==> src/rtl/serial_adder_ctrl_if.sv <==
// ---------------------------------------------------------------------------
// serial_adder_ctrl_if
//   Bundles the operand and result handshakes of the bit-serial adder.
//
//   Handshake rule: a transfer happens on a rising clk edge where valid and
//   ready are both high. Once valid is raised, the payload stays stable until
//   that edge. ready may be high before valid.
//
//   Signals:
//     in_valid / in_ready   operand handshake (a, b, cin)
//     a, b                  WIDTH-bit operands
//     cin                   carry-in for bit 0
//     out_valid / out_ready result handshake (sum, cout)
//     sum                   (a + b + cin) mod 2^WIDTH
//     cout                  carry out of bit WIDTH-1
//     busy                  controller is running or holding a result
//
//   Modports:
//     master  producer of operands and consumer of results
//     slave   the adder controller
// ---------------------------------------------------------------------------
interface serial_adder_ctrl_if #(
   parameter int WIDTH = 8
);
   logic             in_valid;
   logic             in_ready;
   logic [WIDTH-1:0] a;
   logic [WIDTH-1:0] b;
   logic             cin;
   logic             out_valid;
   logic             out_ready;
   logic [WIDTH-1:0] sum;
   logic             cout;
   logic             busy;

   modport master (
      output in_valid, a, b, cin, out_ready,
      input  in_ready, out_valid, sum, cout, busy
   );

   modport slave (
      input  in_valid, a, b, cin, out_ready,
      output in_ready, out_valid, sum, cout, busy
   );
endinterface

==> src/rtl/serial_adder_ctrl.sv <==
// ---------------------------------------------------------------------------
// serial_adder_ctrl
//   Bit-serial adder. It captures two WIDTH-bit operands and a carry-in, then
//   pushes them LSB-first through one full adder, one bit per clock. The full
//   adder is built from two half adders plus an OR for the carry. Sum bits
//   enter the MSB of a right-shifting register, so after WIDTH edges the
//   register holds the complete sum.
//
//   Ports:
//     clk       rising-edge clock
//     rst_n     asynchronous active-low reset
//     sa_if     operand/result handshakes (serial_adder_ctrl_if.slave)
//     state_o   current FSM state (0 IDLE, 1 RUN, 2 DONE) for observation
//
//   Timing: the result is valid WIDTH edges after the accepting edge. It is
//   held until consumed. The controller is back in IDLE on the edge after
//   consumption, so transactions never overlap.
// ---------------------------------------------------------------------------
module serial_adder_ctrl #(
   parameter int WIDTH = 8
) (
   input  logic                clk,
   input  logic                rst_n,
   serial_adder_ctrl_if.slave  sa_if,
   output logic [1:0]          state_o
);
   localparam int CW = $clog2(WIDTH + 1);

   typedef enum logic [1:0] {
      ST_IDLE = 2'd0,
      ST_RUN  = 2'd1,
      ST_DONE = 2'd2
   } state_t;

   state_t           state_q;
   logic             in_ready_q;
   logic             out_valid_q;
   logic             busy_q;
   logic             carry_q;
   logic             carry_d;
   logic [WIDTH-1:0] a_sh_q;
   logic [WIDTH-1:0] b_sh_q;
   logic [WIDTH-1:0] sum_q;
   logic [WIDTH-1:0] sum_d;
   logic [CW-1:0]    cnt_q;
   logic [1:0]       ha0;
   logic [1:0]       ha1;

   // Half adder: returns {carry, sum}.
   function automatic logic [1:0] half_add(input logic x, input logic y);
      return {x & y, x ^ y};
   endfunction

   // One full-adder step on the current LSBs and the running carry.
   always_comb begin
      ha0     = half_add(a_sh_q[0], b_sh_q[0]);
      ha1     = half_add(ha0[0], carry_q);
      carry_d = ha0[1] | ha1[1];
      sum_d   = sum_q >> 1;
      sum_d[WIDTH-1] = ha1[0];
   end

   always_ff @(posedge clk or negedge rst_n) begin
      if (!rst_n) begin
         state_q     <= ST_IDLE;
         in_ready_q  <= 1'b1;
         out_valid_q <= 1'b0;
         busy_q      <= 1'b0;
         carry_q     <= 1'b0;
         a_sh_q      <= '0;
         b_sh_q      <= '0;
         sum_q       <= '0;
         cnt_q       <= '0;
      end else begin
         case (state_q)
            ST_IDLE: begin
               if (sa_if.in_valid) begin
                  a_sh_q     <= sa_if.a;
                  b_sh_q     <= sa_if.b;
                  carry_q    <= sa_if.cin;
                  cnt_q      <= '0;
                  state_q    <= ST_RUN;
                  in_ready_q <= 1'b0;
                  busy_q     <= 1'b1;
               end
            end
            ST_RUN: begin
               sum_q   <= sum_d;
               carry_q <= carry_d;
               a_sh_q  <= a_sh_q >> 1;
               b_sh_q  <= b_sh_q >> 1;
               cnt_q   <= cnt_q + CW'(1);
               // This edge consumes bit WIDTH-1, so the sum is complete after it.
               if (cnt_q == CW'(WIDTH - 1)) begin
                  state_q     <= ST_DONE;
                  out_valid_q <= 1'b1;
               end
            end
            ST_DONE: begin
               if (sa_if.out_ready) begin
                  state_q     <= ST_IDLE;
                  out_valid_q <= 1'b0;
                  in_ready_q  <= 1'b1;
                  busy_q      <= 1'b0;
               end
            end
            default: begin
               state_q     <= ST_IDLE;
               out_valid_q <= 1'b0;
               in_ready_q  <= 1'b1;
               busy_q      <= 1'b0;
            end
         endcase
      end
   end

   assign sa_if.in_ready  = in_ready_q;
   assign sa_if.out_valid = out_valid_q;
   assign sa_if.busy      = busy_q;
   assign sa_if.sum       = sum_q;
   assign sa_if.cout      = carry_q;
   assign state_o         = state_q;
endmodule

==> src/flat_wrapper.sv <==
// flat-port wrapper written by rule: the top's interface ports become plain ports
module serial_adder_ctrl_flat 
#(
   parameter int WIDTH = 8
)
  (clk, rst_n, state_o, sa_if_in_valid, sa_if_a, sa_if_b, sa_if_cin, sa_if_out_ready, sa_if_in_ready, sa_if_out_valid, sa_if_sum, sa_if_cout, sa_if_busy);
  serial_adder_ctrl_if #(.WIDTH(WIDTH)) sa_if_i ();
  input  logic clk;
  input  logic rst_n;
  output logic [1:0] state_o;
  input wire logic [$bits(sa_if_i.in_valid)-1:0] sa_if_in_valid;
  input wire logic [$bits(sa_if_i.a)-1:0] sa_if_a;
  input wire logic [$bits(sa_if_i.b)-1:0] sa_if_b;
  input wire logic [$bits(sa_if_i.cin)-1:0] sa_if_cin;
  input wire logic [$bits(sa_if_i.out_ready)-1:0] sa_if_out_ready;
  output wire logic [$bits(sa_if_i.in_ready)-1:0] sa_if_in_ready;
  output wire logic [$bits(sa_if_i.out_valid)-1:0] sa_if_out_valid;
  output wire logic [$bits(sa_if_i.sum)-1:0] sa_if_sum;
  output wire logic [$bits(sa_if_i.cout)-1:0] sa_if_cout;
  output wire logic [$bits(sa_if_i.busy)-1:0] sa_if_busy;
  assign sa_if_i.in_valid = sa_if_in_valid;
  assign sa_if_i.a = sa_if_a;
  assign sa_if_i.b = sa_if_b;
  assign sa_if_i.cin = sa_if_cin;
  assign sa_if_i.out_ready = sa_if_out_ready;
  assign sa_if_in_ready = sa_if_i.in_ready;
  assign sa_if_out_valid = sa_if_i.out_valid;
  assign sa_if_sum = sa_if_i.sum;
  assign sa_if_cout = sa_if_i.cout;
  assign sa_if_busy = sa_if_i.busy;
  serial_adder_ctrl #(.WIDTH(WIDTH)) u_core (.clk(clk), .rst_n(rst_n), .sa_if(sa_if_i), .state_o(state_o));
endmodule
==> config.mk <==
export PLATFORM = ihp-sg13g2
export DESIGN_NAME = serial_adder_ctrl_flat
export DESIGN_NICKNAME = d
export VERILOG_FILES = /design/src/rtl/serial_adder_ctrl_if.sv /design/src/rtl/serial_adder_ctrl.sv /design/src/flat_wrapper.sv
export SDC_FILE = /design/constraint.sdc
export NUM_CORES = 1
export LEC_CHECK = 0
export ABC_CLOCK_PERIOD_IN_PS = 1000
export BUFFER_PORTS_ARGS = -buffer_cell sg13g2_buf_2
export CORE_MARGIN = 24
export CORE_UTILIZATION = 50
export DETAILED_ROUTE_END_ITERATION = 7
export MAX_ROUTING_LAYER = Metal4
export PLACE_DENSITY = 0.72
export SETUP_SLACK_MARGIN = 0.02
export SKIP_CTS_REPAIR_TIMING = 1
export SLEW_MARGIN = 20
export SYNTH_ARGS = -nofsm -noshare
export SYNTH_HDL_FRONTEND = slang
export SYNTH_SLANG_ARGS = --single-unit
export TNS_END_PERCENT = 30
==> constraint.sdc <==
create_clock -name clk -period 1 [get_ports clk]
set_clock_uncertainty 0.05 [all_clocks]
set_input_delay 0.15 -clock clk [delete_from_list [all_inputs] [get_ports clk]]
set_output_delay 0.15 -clock clk [all_outputs]
set_load 0.01 [all_outputs]
==> metrics.cfg, run 1 <==
[run_status]
status = completed

[final_layout]
n_antenna_cell = 0
drive_gt1_share_pct = 31.1
fillers = 269
area_growth_pct = 16.0
multi_input_area_um2 = 1100
final_net_count = 200
final-seq-area_um2 = 1670
stdcell_count = 183
final_cell_area_um2 = 3440

[global_route]
use_metal3_pct = 7.24
use_metal4_pct = 0
gr-usage-metal2_pct = 12.1
grt_usage_pct = 6.52
antenna_found_initial = 0
grt_pass1_vias = 1137
gr-total-overflow = 0
grt_first_pass_wirelength_um = 7800
top_usage_layer = Metal2
grt_max_degree = 9

[yosys]
ys_seq_elements = 34
yosysMostFrequentCell = mux2_1
syn-cell-area_um2 = 2960
synthCells = 126
synth_area_leader_cell = dfrbpq_1
ys_types = 24
ys.warnings.count = 1
synth_ff_type = dfrbpq_1
postSynthNetCount = 147
ys_top_cells_by_count = 38 x mux2_1, 34 x dfrbpq_1, 9 x o21ai_1
syn_area_per_cell_um2 = 23.5
synth.top_cells.by_area = dfrbpq_1 56%, mux2_1 23%, buf_8 3.2%, o21ai_1 2.8%, a21o_1 2.1%
synth.top_cell.area_share_pct = 56.2
ys_seq_area_share_pct = 56.2

[clocking]
clk_transition_reported_paths_ns = 0.04
insertion_delay_ns = 0.22
cts_tree = built
numCtsBuffers = 9
numClockSinks = 34
htree_levels = 3
cts_root_buffer = buf_4
cts.path.max_buffers = 2

[die]
core-area_um2 = 5520
nWellTaps = 0
initial_core_util_pct = 53.7
io_pins = 35
die_h_um = 125
die_area_um2 = 15600
die_w_um = 125
rows = 19

[drt]
first_pass_iters = 4
postRouteAntennaNets = 0
post_drt_wl_per_cell_um = 26.9
drt_iter0_markers = 92
vias = 1046
via_per_inst = 5.72
finalWirelength_um = 4920
drc_errors = 0

[place]
dp_cells = 168
place.gp.congestion = 0.620
port_buffers = 34
place_area_um2 = 3260
dp_hpwl_um = 3780

[timing]
tightest_slew_ns = 0.226
rsz0062_at_grt = yes
fin_hold_ws_ns = 0.0911
fin_crit_sh_pct = 92.5
fmax_mhz = 1080
setup_viol = 0
period_minus_slack_ns = 0.925
fin_tns_setup_ns = 0
hold_viol = 0
final_max_slew_viol_count = 0
drv_fanout = 0
slew_headroom_pct = 91.0

[critical_path]
worstPathMaxFanout = 7
rrSetupSlack_ns = 0.08
arrival_ns = 0.72
endpoint_kind = primary output
cp.required_ns = 0.80
startpoint_type = register
worstSetupPathType = reg -> out

[pwr]
p_per_area_nw_per_um2 = 1550
peakVddDrop_mv = 9.56
leakage_uw = 0.153

[hold_path]
hp-class = in -> reg

[flow_run]
maxCapViolations = 0

[kinds of logic (layout without fill, tap and decap cells)]
group / after synthesis / count (layout) / synth area share [%]
buf+inv: 14 / 71 / 6.74
flops: 34 / 34 / 56.2
simple gates: 22 / 22 / 7.10
xor+xnor: 2 / 2 / 0.980
mux: 38 / 38 / 23.3
compound gates: 16 / 16 / 5.70
[routing by layer]
layer	routed length [um]	vias up
Metal1	-	578
Metal2	2730	464
Metal3	2180	4
Metal4	14	0
Metal5	0	-
[power by group]
| group | internal [uW] | switching [uW] | total, uW |
|---|---|---|---|
| Sequential | 2700 | 269 | 2970 |
| Combinational | 1060 | 622 | 1680 |
| Clock | 347 | 329 | 676 |
[critical path, stage by stage (launching register included)]
cell and delay (ns):
dfrbpq_1 0.20, buf_4 0.11, buf_2 0.10, buf_2 0.09
[state kept, by name, indices dropped and copies added, names as in the netlist]
register	flops
u_core.a_sh_q	8
u_core.b_sh_q	8
u_core.cnt_q	4
u_core.sa_if.busy	1
u_core.sa_if.cout	1
u_core.sa_if.in_ready	1
u_core.sa_if.out_valid	1
u_core.sa_if.sum	8
u_core.state_o	2
[final timing paths]
check | startpoint | cells after the start | end
min | sa_if_cin | 3 | u_core.sa_if.cout
max in group asynchronous | rst_n | 3 | u_core.a_sh_q[2]
max reg2reg | u_core.state_o[1] | 4 | u_core.b_sh_q[2]
min in group asynchronous | rst_n | 1 | u_core.sa_if.out_valid
min reg2reg | u_core.sa_if.sum[7] | 2 | u_core.sa_if.sum[7]
max | u_core.state_o[1] | 3 | state_o[1]
[cells in the final DEF, fill, tap and decap left out]
cell type / n
buf_1: 5
buf_4: 13
nand3_1: 2
buf_2: 39
xor2_1: 1
mux2_1: 38
nand3b_1: 1
dfrbpq_1: 33
a21oi_1: 1
nand2b_1: 5
xnor2_1: 1
nor2_2: 1
nor4_1: 1
buf_8: 1
nor2_1: 2
nor3_1: 3
a21o_1: 5
dfrbpq_2: 1
inv_1: 13
nor3_2: 1
nand2_1: 3
nand2b_2: 1
o21ai_1: 9
a221oi_1: 1
or2_1: 2
[area by class of cell]
cell class,count,share of cell area [%]
sequential,34,48.5
multi-input combinational,78,31.9
timing repair buffer,49,13.7
clock buffer,9,3.80
inverter,7,1.11
clock inverter,6,0.950
[metrics by stage]
step           setup slack [ns]  total power, uW  util, %
2_1_floorplan            0.0641             4310        -
3_3_place_gp             0.0819             4600     58.9
3_5_place_dp             0.0591             4670     59.0
4_1_cts                 -0.0271             5370     62.0
5_1_grt                  0.0149             5630     62.3
6_report                 0.0751             5330     62.3
(Power assumes the default switching activity.)
==> run 2, diff against run 1 <==
--- a/config.mk
+++ b/config.mk
@@ -11,7 +11,7 @@
 export CORE_UTILIZATION = 50
 export DETAILED_ROUTE_END_ITERATION = 7
 export MAX_ROUTING_LAYER = Metal4
-export PLACE_DENSITY = 0.72
+export PLACE_DENSITY = 0.82
 export SETUP_SLACK_MARGIN = 0.02
 export SKIP_CTS_REPAIR_TIMING = 1
 export SLEW_MARGIN = 20
==> metrics.cfg, run 2 (same netlist as run 1, synthesis figures left out) <==
[run_status]
status = completed

[clocking]
cts.path.max_buffers = 2
insertion_delay_ns = 0.22
cts_root_buffer = buf_4
clk_transition_reported_paths_ns = 0.04
htree_levels = 3
numClockSinks = 34
numCtsBuffers = 9
cts_tree = built

[timing]
slew_headroom_pct = 91.0
fin_hold_ws_ns = 0.101
fmax_mhz = 1080
final_max_slew_viol_count = 0
fin_crit_sh_pct = 92.6
layout_setup_ws_ns = 0.0744
period_minus_slack_ns = 0.926
setup_viol = 0
rsz0062_at_grt = yes
fin_tns_setup_ns = 0
hold_viol = 0
drv_fanout = 0
tightest_slew_ns = 0.225

[place]
place_area_um2 = 3250
port_buffers = 34
place.gp.congestion = 0.637
detailedPlace.worstSlack_ns = 0.0607
dp_hpwl_um = 3990

[critical_path]
cp.required_ns = 0.80
endpoint_kind = primary output
rrSetupSlack_ns = 0.08
arrival_ns = 0.73
startpoint_type = register
worstPathMaxFanout = 7
worstSetupPathType = reg -> out

[drt]
via_per_inst = 6.01
postRouteAntennaNets = 0
drc_errors = 0
vias = 1106
drt_iter0_markers = 81
post_drt_wl_per_cell_um = 27.3
finalWirelength_um = 5030
first_pass_iters = 4

[global_route]
grt_max_degree = 9
antenna_found_initial = 0
grt_usage_pct = 6.41
grt_first_pass_wirelength_um = 7970
grt_pass1_vias = 1239
gr-total-overflow = 0

[pwr]
peakVddDrop_mv = 10.4
p_per_area_nw_per_um2 = 1550
leakage_uw = 0.151
power_uw = 5330

[die]
die_h_um = 125
die_w_um = 125
io_pins = 35
initial_core_util_pct = 53.7
die_area_um2 = 15600
core-area_um2 = 5520
nWellTaps = 0
rows = 19

[final_layout]
final_net_count = 201
final_cell_area_um2 = 3430
layout_common_cells = 38 x mux2_1, 36 x buf_2, 33 x dfrbpq_1, 14 x buf_4, 13 x inv_1
drive_gt1_share_pct = 29.3
n_antenna_cell = 0
mostFrequentLayoutCell = mux2_1
area_growth_pct = 15.8

[hold_path]
hp-class = in -> reg

[flow_run]
maxCapViolations = 0

run 2: cell types whose count changed in the layout (fill, tap and decap cells not counted):
cell | before | now
buf_8 | 1 | 0
buf_4 | 13 | 14
buf_1 | 5 | 9
buf_2 | 39 | 36
run 2: through the flow:
stage / cells / util [%]
6_report: 184 / 62.2
5_1_grt: 184 / 62.2
4_1_cts: 184 / 61.9
3_5_place_dp: 169 / 58.9
3_3_place_gp: 169 / 58.9
2_1_floorplan: 126 / -
run 2: final cells by class:
cell class / count / area, um^2
fillers: 288 / 2080
multi-input cells: 78 / 1100
clock buffers: 9 / 131
flip-flops and latches: 34 / 1670
inverters: 7 / 38.1
repair buffers: 50 / 464
clock inverters: 6 / 32.7
run 2: critical path: stages, from the launching register on:
cell      delay [ns]
dfrbpq_2        0.21
buf_2           0.10
buf_4           0.11
buf_2           0.09
run 2: metal layers:
metal | up-vias | global-route usage (%) | part of all wire (%) | wire length [um]
Metal5 | - | - | 0 | 0
Metal4 | 0 | 0 | 0.36 | 18
Metal3 | 6 | 7.54 | 47 | 2360
Metal2 | 521 | 11.4 | 53 | 2650
Metal1 | 579 | - | - | -
run 2: worst paths after layout:
path,start,end,depth (start not counted)
setup / recovery,u_core.state_o[0],state_o[0],3
setup reg to reg,u_core.state_o[1],u_core.cnt_q[1],5
max in group asynchronous,rst_n,u_core.b_sh_q[1],2
hold reg to reg,u_core.sa_if.in_ready,u_core.sa_if.in_ready,2
hold / removal,sa_if_cin,u_core.sa_if.cout,3
min in group asynchronous,rst_n,u_core.a_sh_q[4],1
run 2: power breakdown:
group	internal, uW	switching [uW]
Sequential	2700	270
Clock	347	324
Combinational	1050	639
Total	4100	1230
